[config.mk]
export PLATFORM = ihp-sg13g2
export DESIGN_NAME = logic_op_arbiter
export DESIGN_NICKNAME = d
export VERILOG_FILES = /design/src/rtl/logic_op_arbiter.sv
export SDC_FILE = /design/constraint.sdc
export NUM_CORES = 1
export LEC_CHECK = 0
export BUFFER_PORTS_ARGS = -buffer_cell sg13g2_buf_4
export CORE_MARGIN = 22
export CORE_UTILIZATION = 30
export DETAILED_ROUTE_END_ITERATION = 12
export GPL_TIMING_DRIVEN = 0
export MAX_ROUTING_LAYER = Metal4
export PLACE_DENSITY = 0.5
export SYNTH_ARGS = -nofsm -noshare
export SYNTH_HDL_FRONTEND = slang
export SYNTH_SLANG_ARGS = --single-unit
[constraint.sdc]
create_clock -name clk -period 2.7 [get_ports clk]
set_input_delay 0.27 -clock clk [delete_from_list [all_inputs] [get_ports clk]]
set_output_delay 0.27 -clock clk [all_outputs]
set_load 0.1 [all_outputs]
[src/rtl/logic_op_arbiter.sv]
// ---------------------------------------------------------------------------
// logic_op_arbiter
//
// Purpose:
//   Shares one registered bitwise logic unit (NOT/AND/OR/XOR) between
//   NUM_REQ requesters. A round-robin pointer picks one valid requester while
//   the unit is idle. The winner's operands are latched, evaluated one cycle
//   later and then presented, tagged with the winner's index, on a
//   valid/ready response port until the consumer takes them.
//
// Ports:
//   clk         in   1              rising-edge clock
//   rst         in   1              asynchronous, active-high reset
//   req_valid   in   NUM_REQ        per-requester request valid
//   req_ready   out  NUM_REQ        one-hot grant (combinational, IDLE only)
//   req_op      in   2*NUM_REQ      opcode, requester i at [2i+1:2i]
//   req_a       in   WIDTH*NUM_REQ  operand A, requester i at [WIDTH*i +: WIDTH]
//   req_b       in   WIDTH*NUM_REQ  operand B, packed like req_a
//   resp_valid  out  1              result available
//   resp_ready  in   1              consumer takes the result
//   resp_data   out  WIDTH          result
//   resp_id     out  ID_W           index of the requester owning resp_data
//   busy        out  1              high whenever the unit is not idle
//
// Opcodes: 00 = ~a, 01 = a & b, 10 = a | b, 11 = a ^ b.
// ---------------------------------------------------------------------------
module logic_op_arbiter #(
  parameter int WIDTH   = 8,
  parameter int NUM_REQ = 4,
  parameter int ID_W    = 2
) (
  input  logic                     clk,
  input  logic                     rst,
  input  logic [NUM_REQ-1:0]       req_valid,
  output logic [NUM_REQ-1:0]       req_ready,
  input  logic [2*NUM_REQ-1:0]     req_op,
  input  logic [WIDTH*NUM_REQ-1:0] req_a,
  input  logic [WIDTH*NUM_REQ-1:0] req_b,
  output logic                     resp_valid,
  input  logic                     resp_ready,
  output logic [WIDTH-1:0]         resp_data,
  output logic [ID_W-1:0]          resp_id,
  output logic                     busy
);

  typedef enum logic [1:0] {
    IDLE = 2'd0,
    EXEC = 2'd1,
    RESP = 2'd2
  } state_t;

  state_t            r_state;
  state_t            w_state_nxt;
  logic [ID_W-1:0]   r_rr_ptr;

  logic [1:0]        r_op_p0;
  logic [WIDTH-1:0]  r_a_p0;
  logic [WIDTH-1:0]  r_b_p0;
  logic [ID_W-1:0]   r_win_p0;

  logic [WIDTH-1:0]  r_data_p1;
  logic [ID_W-1:0]   r_id_p1;

  logic [ID_W-1:0]   w_scan;
  logic [ID_W-1:0]   w_grant_idx;
  logic              w_any;
  logic [NUM_REQ-1:0] w_grant;
  logic              w_accept;
  logic              w_consume;

  function automatic logic [WIDTH-1:0] logic_op(input logic [1:0]       op,
                                                input logic [WIDTH-1:0] a,
                                                input logic [WIDTH-1:0] b);
    logic [WIDTH-1:0] res;
    case (op)
      2'b00:   res = ~a;
      2'b01:   res = a & b;
      2'b10:   res = a | b;
      default: res = a ^ b;
    endcase
    return res;
  endfunction

  // Modulo-NUM_REQ increment; also correct when NUM_REQ is not a power of two.
  function automatic logic [ID_W-1:0] next_idx(input logic [ID_W-1:0] idx);
    logic [ID_W-1:0] res;
    if (int'(idx) == NUM_REQ - 1) res = '0;
    else                          res = idx + ID_W'(1);
    return res;
  endfunction

  // Round-robin search: walk rr_ptr, rr_ptr+1, ... and keep the first valid.
  always_comb begin
    w_scan      = r_rr_ptr;
    w_grant_idx = '0;
    w_any       = 1'b0;
    for (int k = 0; k < NUM_REQ; k++) begin
      if (!w_any && req_valid[w_scan]) begin
        w_any       = 1'b1;
        w_grant_idx = w_scan;
      end
      w_scan = next_idx(w_scan);
    end
  end

  // Grant is only offered while idle; rst masks it so it drops immediately.
  always_comb begin
    w_grant = '0;
    if (w_any && (r_state == IDLE) && !rst) begin
      w_grant[w_grant_idx] = 1'b1;
    end
  end

  assign w_accept  = (r_state == IDLE) && w_any;
  assign w_consume = (r_state == RESP) && resp_ready;

  always_comb begin
    w_state_nxt = r_state;
    case (r_state)
      IDLE:    if (w_accept)  w_state_nxt = EXEC;
      EXEC:                   w_state_nxt = RESP;
      RESP:    if (w_consume) w_state_nxt = IDLE;
      default:                w_state_nxt = IDLE;
    endcase
  end

  always_ff @(posedge clk or posedge rst) begin
    if (rst) begin
      r_state  <= IDLE;
      r_rr_ptr <= '0;
    end else begin
      r_state <= w_state_nxt;
      if (w_consume) r_rr_ptr <= next_idx(r_win_p0);
    end
  end

  // Stage p0: capture the winner's request; requesters may change afterwards.
  always_ff @(posedge clk) begin
    if (w_accept) begin
      r_op_p0  <= req_op[2*int'(w_grant_idx) +: 2];
      r_a_p0   <= req_a[WIDTH*int'(w_grant_idx) +: WIDTH];
      r_b_p0   <= req_b[WIDTH*int'(w_grant_idx) +: WIDTH];
      r_win_p0 <= w_grant_idx;
    end
  end

  // Stage p1: evaluate once in EXEC; result holds through RESP and IDLE.
  always_ff @(posedge clk or posedge rst) begin
    if (rst) begin
      r_data_p1 <= '0;
      r_id_p1   <= '0;
    end else if (r_state == EXEC) begin
      r_data_p1 <= logic_op(r_op_p0, r_a_p0, r_b_p0);
      r_id_p1   <= r_win_p0;
    end
  end

  assign req_ready  = w_grant;
  assign resp_valid = (r_state == RESP);
  assign resp_data  = r_data_p1;
  assign resp_id    = r_id_p1;
  assign busy       = (r_state != IDLE);

endmodule
==> impl_metrics.tcl, run 1 <==
set metrics [dict create \
    switchingPower_mw 1.29 \
    clockPowerShare_pct 8.6 \
    cts.sinks 34 \
    internal_power_mw 1.82 \
    metal3_wirelength_mm 6.12 \
    overflow 0 \
    synth.ff_latch_count 34 \
    clkSlewWorstSetupHoldPaths_ns 0.05 \
    cp_data_required_time_ns 2.43 \
    cts_htree_levels 3 \
    ctsResizeCount 0 \
    startpoint_type_of_the_worst_setup_path "flip-flop" \
    first_global_vias 2950 \
    maxCapViolations 0 \
    placement.setup.worst_slack_ns 0.593 \
    ir_worst_vdd_mv 7.65 \
    areaGrowthSynthToFinish_pct 39.8 \
    combined_area_of_all_synthesized_cells_mm2 0.00461 \
    synth_xor_area_share_pct 1.89 \
    ys_warn_count 1 \
    max_slew_margin_pct 85.6 \
    dp.final_hpwl_mm 11.6 \
    dominant_combinational_cell_family_by_area_after_synthesis "compound AO/OA/AOI/OAI gates" \
    p_per_area_mw_per_mm2 483 \
    top_level_ports 95 \
    fp.dieArea_mm2 0.0282 \
    buffer_depth_of_the_longest_clock_path 2 \
    postCtsHoldBufs 0 \
    simple_gate_share_of_the_synthesized_area_pct 21.6 \
    antenna_found_initial 0 \
    status "complete, no violations" \
    share_of_power_burned_in_combinational_logic_pct 54.4 \
    floorplan.initialDensity_pct 30.8 \
    floorplan.rows 32 \
    switching_share_pct 41.4 \
    die_y_um 168 \
    io_buffers 94 \
    synthesis.instances 338 \
    clockRootBuffer "sg13g2_buf_4" \
    post_synth_mux_area_share_pct 7.48 \
    fin_util_pct 43.0 \
    postcts_setup_bufs 0 \
    design.final.nets 564 \
    pin_count_of_the_biggest_net_entering_global_routing 9 \
    timing_worst_slew_pin_value_ns 0.361 \
    route.antenna.remaining_nets 0 \
    report.final.setup_viol 0 \
    drt-pass1-iter-count 4 \
    global_route.usage.total_pct 9.36 \
    clk-insertion-delay-late_ns 0.23 \
    timing_max_transition_violations_final 0 \
    drc_violations_left 0 \
    drive_above_1_share_pct 23.5 \
    routed_wl_mm 13.9 \
    first_pass_grt_wire_length_mm 20.8 \
    timing.hold.worst.class "input pin to flip-flop" \
    critical_path_peak_fanout 8 \
    top_signal_layer_used "Metal4" \
    worst-endpoint-arrival_ns 1.85 \
    final.setup.worst_slack_ns 0.583 \
    diodes 0 \
    routed-wl-metal4_um 282 \
    timing.setup.critical_path_class "flip-flop to output pin" \
    critPathCaptureType "output pin" \
    hold_viol 0 \
    drv_fanout 0 \
    drt-metal2-wl_mm 7.54 \
    seq_area_frac_synth_pct 36.2 \
    clock_skew_ns 0.0105 \
    avgViaCountPerCell 5.62 \
    fraction_of_the_cycle_the_final_worst_path_needs_pct 78.4 \
    tritoncts_buffer_count 9 \
    seq_power_share_pct 37.0 \
    synthDistinctLibCells 27 \
    synth-compound-area-share_pct 26.1 \
    drtIter0Drc 111 \
    rsz0062_at_grt "false" \
    upper_clock_frequency_limit_mhz 472 \
    leakage_power_nw 569 \
    cts_tree "built" \
    n_tap_cell 0 \
    finalSetupTns_ns 0 \
    wl_per_cell_um 28.5 \
    gp_congestion 0.651 \
    finalHoldWorstSlack_ns 0.264 \
    vias 2750 \
    clock_period_minus_final_worst_setup_slack_ns 2.12 \
    avgSynthCellArea_um2 13.6 \
    core_area_mm2 0.0150 \
    die_width_um 168 \
]
## critical path, stage by stage, from the launching register on
cell and delay [ns]:
sg13g2_dfrbpq_1 0.21, sg13g2_buf_8 0.08, sg13g2_buf_1 0.14, sg13g2_inv_1 0.15, sg13g2_a21oi_1 0.18, sg13g2_buf_1 0.18
sg13g2_buf_1 0.26, sg13g2_nor2_1 0.08, sg13g2_nor3_1 0.12, sg13g2_buf_4 0.21
## final timing paths
check / start / to / slack (ns) / depth (start not counted)
max in group asynchronous: rst / resp_data[0]$_DFFE_PP0P_ / 2.11 / 3
min: resp_ready / r_state[1]$_DFFE_PP0P_ / 0.26 / 3
max: r_rr_ptr[1]$_DFFE_PP0P_ / req_ready[2] / 0.58 / 9
max reg2reg: r_rr_ptr[1]$_DFFE_PP0P_ / r_b_p0[7]$_DFFE_PP_ / 0.64 / 11
min in group asynchronous: rst / resp_data[1]$_DFFE_PP0P_ / 0.50 / 3
min reg2reg: resp_data[6]$_DFFE_PP0P_ / resp_data[6]$_DFFE_PP0P_ / 0.29 / 2
## power groups by stage
stage | Clock, mW | Sequential [mW] | Combinational (mW)
4_1_cts | 0.275 | 1.16 | 1.71
3_3_place_gp | 0 | 1.16 | 1.63
3_5_place_dp | 0 | 1.17 | 1.70
5_1_grt | 0.295 | 1.18 | 1.86
2_1_floorplan | 0 | 1.36 | 0.977
6_report | 0.266 | 1.15 | 1.69
## routing by layer
layer / GRT usage (%) / vias up
Metal5: - / -
Metal4: 0 / 0
Metal3: 10.9 / 42
Metal2: 16.7 / 1235
Metal1: - / 1473
## cell usage in the layout (no fill, tap or decap)
master           instances
sg13g2_nand2b_1         14
sg13g2_a221oi_1          1
sg13g2_nor2_1           29
sg13g2_nor2b_1          18
sg13g2_or2_1             6
sg13g2_buf_8             2
sg13g2_o21ai_1          54
sg13g2_xnor2_1           5
sg13g2_or3_1             1
sg13g2_buf_2             7
sg13g2_buf_1            39
sg13g2_buf_4           103
sg13g2_nand3_1           9
sg13g2_a22oi_1           8
sg13g2_a21oi_1          49
sg13g2_tiehi            20
sg13g2_nand2_1          35
sg13g2_dfrbpq_1         34
sg13g2_xor2_1            1
sg13g2_inv_1            12
sg13g2_mux2_1           19
sg13g2_buf_16            1
sg13g2_nor4_1            2
sg13g2_a21oi_2           1
sg13g2_nor3_1            4
sg13g2_a21o_1           12
sg13g2_and2_1            2
sg13g2_nand2b_2          1
## cells in the mapped netlist (all sizes together)
cell	count	area (um2)
dfrbpq	34	1670
and2	2	18.1
nor3	4	36.3
nand2	35	254
or3	1	12.7
a21o	12	152
nor2	29	210
o21ai	54	490
nor2b	18	163
buf	26	272
a22oi	8	86.8
xor2	1	14.5
inv	6	32.7
mux2	19	345
or2	6	54.4
nand3	9	81.6
a221oi	1	14.5
tiehi	1	7.26
xnor2	5	72.6
nand2b	15	142
nor4	2	21.8
a21oi	50	459
## logic make-up after synthesis
family          count (synthesis)
compound gates                125
mux                            19
simple gates                  121
other cells                     1
flops                          34
buf+inv                        32
xor+xnor                        6
## stage by stage
| step | power (mW) | std cells | area (um2) |
|---|---|---|---|
| 6_report | 3.11 | 489 | 6440 |
| 3_3_place_gp | 2.79 | 451 | 6110 |
| 5_1_grt | 3.33 | 489 | 6440 |
| 2_1_floorplan | 2.34 | 357 | 4740 |
| 4_1_cts | 3.14 | 489 | 6440 |
| 3_5_place_dp | 2.87 | 474 | 6280 |
## sequential cells by signal (all words and copies together), names as in the netlist
signal,cells
r_a_p0,8
r_b_p0,8
r_op_p0,2
r_rr_ptr,2
r_state,2
r_win_p0,2
resp_data,8
resp_id,2
## final cells by class
cell class                      instances  area [um2]
Buffer                                 26         272
Inverter                                6        32.7
Sequential cell                        34        1670
Timing Repair Buffer                  117        1530
Clock buffer                            9         131
Tie cell                               20         145
Fill cell                             977        8540
Multi-Input combinational cell        271        2630
Clock inverter                          6        32.7
No activity file was read; power rests on OpenSTA's default activity.
==> run 2, diff against run 1 <==
--- a/config.mk
+++ b/config.mk
@@ -11,7 +11,7 @@
 export DETAILED_ROUTE_END_ITERATION = 12
 export GPL_TIMING_DRIVEN = 0
 export MAX_ROUTING_LAYER = Metal4
-export PLACE_DENSITY = 0.5
+export PLACE_DENSITY = 0.52
 export SYNTH_ARGS = -nofsm -noshare
 export SYNTH_HDL_FRONTEND = slang
 export SYNTH_SLANG_ARGS = --single-unit
==> constraint.sdc (replaced) <==
create_clock -name clk -period 1.87 [get_ports clk]
set_input_delay 0.187 -clock clk [delete_from_list [all_inputs] [get_ports clk]]
set_output_delay 0.187 -clock clk [all_outputs]
set_load 0.1 [all_outputs]
==> impl_metrics.tcl, run 2 (same netlist as run 1, synthesis figures left out) <==
set metrics [dict create \
    fp.dieArea_mm2 0.0282 \
    global_route.usage.total_pct 9.62 \
    die_width_um 168 \
    top_level_ports 95 \
    clock_period_minus_final_worst_setup_slack_ns 1.75 \
    timing_worst_slew_pin_value_ns 0.375 \
    finalSetupTns_ns 0 \
    clock_skew_ns 0.00582 \
    maxCapViolations 0 \
    timing.setup.critical_path_class "flip-flop to output pin" \
    first_global_vias 2994 \
    max_slew_margin_pct 85.0 \
    seq_power_share_pct 36.7 \
    total_power_mw 4.52 \
    worstRegToRegCells 11 \
    timing_max_transition_violations_final 0 \
    fraction_of_the_cycle_the_final_worst_path_needs_pct 93.7 \
    instances_no_fill 490 \
    drc_violations_left 0 \
    hold_viol 0 \
    gp_congestion 0.662 \
    layout.cells.most_common "sg13g2_buf_4" \
    design.final.nets 565 \
    internal_power_mw 2.65 \
    clk-insertion-delay-late_ns 0.23 \
    drt-pass1-iter-count 4 \
    share_of_power_burned_in_combinational_logic_pct 54.8 \
    route.antenna.remaining_nets 0 \
    clockRootBuffer "sg13g2_buf_4" \
    switchingPower_mw 1.87 \
    cts_tree "built" \
    layout.cell_area.non_filler_mm2 0.00650 \
    switching_share_pct 41.3 \
    routed-wl-metal4_um 257 \
    io_buffers 94 \
    worst-endpoint-arrival_ns 1.56 \
    startpoint_type_of_the_worst_setup_path "flip-flop" \
    critPathCaptureType "output pin" \
    areaGrowthSynthToFinish_pct 41.1 \
    cp_data_required_time_ns 1.68 \
    avgViaCountPerCell 5.59 \
    n_tap_cell 0 \
    drive_above_1_share_pct 25.1 \
    drt-metal2-wl_mm 7.95 \
    final.setup.worst_slack_ns 0.118 \
    report.final.setup_viol 0 \
    drv_fanout 0 \
    floorplan.initialDensity_pct 30.8 \
    pin_count_of_the_biggest_net_entering_global_routing 9 \
    vias 2737 \
    fin_util_pct 43.4 \
    drtIter0Drc 134 \
    p_per_area_mw_per_mm2 696 \
    dp.final_hpwl_mm 11.6 \
    filler_cell_count 978 \
    clkSlewWorstSetupHoldPaths_ns 0.04 \
    upper_clock_frequency_limit_mhz 571 \
    antenna_found_initial 0 \
    metal3_wirelength_mm 5.78 \
    core_area_mm2 0.0150 \
    die_y_um 168 \
    floorplan.rows 32 \
    first_pass_grt_wire_length_mm 21.2 \
    hold-path-cell-count 3 \
    cts_htree_levels 3 \
    finalHoldWorstSlack_ns 0.179 \
    rsz0062_at_grt "false" \
    status "complete, no violations" \
    tritoncts_buffer_count 9 \
    clockPowerShare_pct 8.5 \
    layout_common_cells "sg13g2_buf_4 (103), sg13g2_o21ai_1 (54), sg13g2_a21oi_1 (49)" \
    postPlaceCellArea_mm2 0.00629 \
    ir_worst_vdd_mv 6.46 \
    place.detailed.instances 474 \
    cts.sinks 34 \
    critical_path_peak_fanout 8 \
    top_signal_layer_used "Metal4" \
    routed_wl_mm 14.0 \
    overflow 0 \
    placement.setup.worst_slack_ns -0.198 \
    wl_per_cell_um 28.6 \
    postCtsHoldBufs 0 \
    leakage_power_nw 566 \
    buffer_depth_of_the_longest_clock_path 2 \
    timing.hold.worst.class "input pin to flip-flop" \
    diodes 0 \
]
## run 2: cell types whose count changed in the layout (fill, tap and decap cells not counted)
cell / before / now
sg13g2_buf_1: 39 / 34
sg13g2_inv_1: 12 / 11
sg13g2_inv_2: 0 / 1
sg13g2_nor4_1: 2 / 1
sg13g2_buf_8: 2 / 4
sg13g2_buf_2: 7 / 11
sg13g2_nor4_2: 0 / 1
## run 2: worst paths after layout
check	from	slack, ns	end
max	r_rr_ptr[1]$_DFFE_PP0P_	0.12	req_ready[2]
min	resp_ready	0.18	r_state[1]$_DFFE_PP0P_
max reg2reg	r_rr_ptr[1]$_DFFE_PP0P_	0.17	r_b_p0[6]$_DFFE_PP_
min reg2reg	resp_data[7]$_DFFE_PP0P_	0.28	resp_data[7]$_DFFE_PP0P_
max in group asynchronous	rst	1.38	resp_data[0]$_DFFE_PP0P_
min in group asynchronous	rst	0.39	resp_data[2]$_DFFE_PP0P_
## run 2: timing repair
action | CTS | global route
setup buffers | 0 | 1
pin swaps | 0 | 1
resized for setup | 6 | 5
endpoints found under the setup margin | 10 | 10
## run 2: routing by layer
metal / global-route usage [%] / vias to the layer above
Metal5: - / -
Metal4: 0 / 0
Metal3: 10.3 / 42
Metal2: 18.4 / 1218
Metal1: - / 1477
## run 2: cell type report
| type | instances | area (um2) | area share, % |
|---|---|---|---|
| Multi-Input combinational cell | 271 | 2640 | 40.6 |
| Sequential cell | 34 | 1670 | 25.6 |
| Timing Repair Buffer | 118 | 1580 | 24.3 |
| Buffer | 26 | 272 | 4.19 |
| Tie cell | 20 | 145 | 2.23 |
| Clock buffer | 9 | 131 | 2.01 |
| Inverter | 6 | 34.5 | 0.530 |
| Clock inverter | 6 | 32.7 | 0.503 |
## run 2: critical path: stages (launching register included)
cell             delay, ns
sg13g2_dfrbpq_1       0.21
sg13g2_buf_8          0.09
sg13g2_buf_2          0.11
sg13g2_nand2b_1       0.10
sg13g2_a21oi_1        0.15
sg13g2_buf_1          0.16
sg13g2_buf_4          0.16
sg13g2_nor2_1         0.05
sg13g2_nor3_1         0.15
sg13g2_buf_8          0.16
## run 2: power by group through the flow
stage | Clock (mW) | Combinational (mW) | Sequential (mW)
floorplan | 0 | 1.41 | 1.96
global placement | 0 | 2.34 | 1.67
detailed placement | 0 | 2.45 | 1.68
CTS | 0.392 | 2.48 | 1.67
global route | 0.429 | 2.71 | 1.69
finish | 0.383 | 2.48 | 1.66
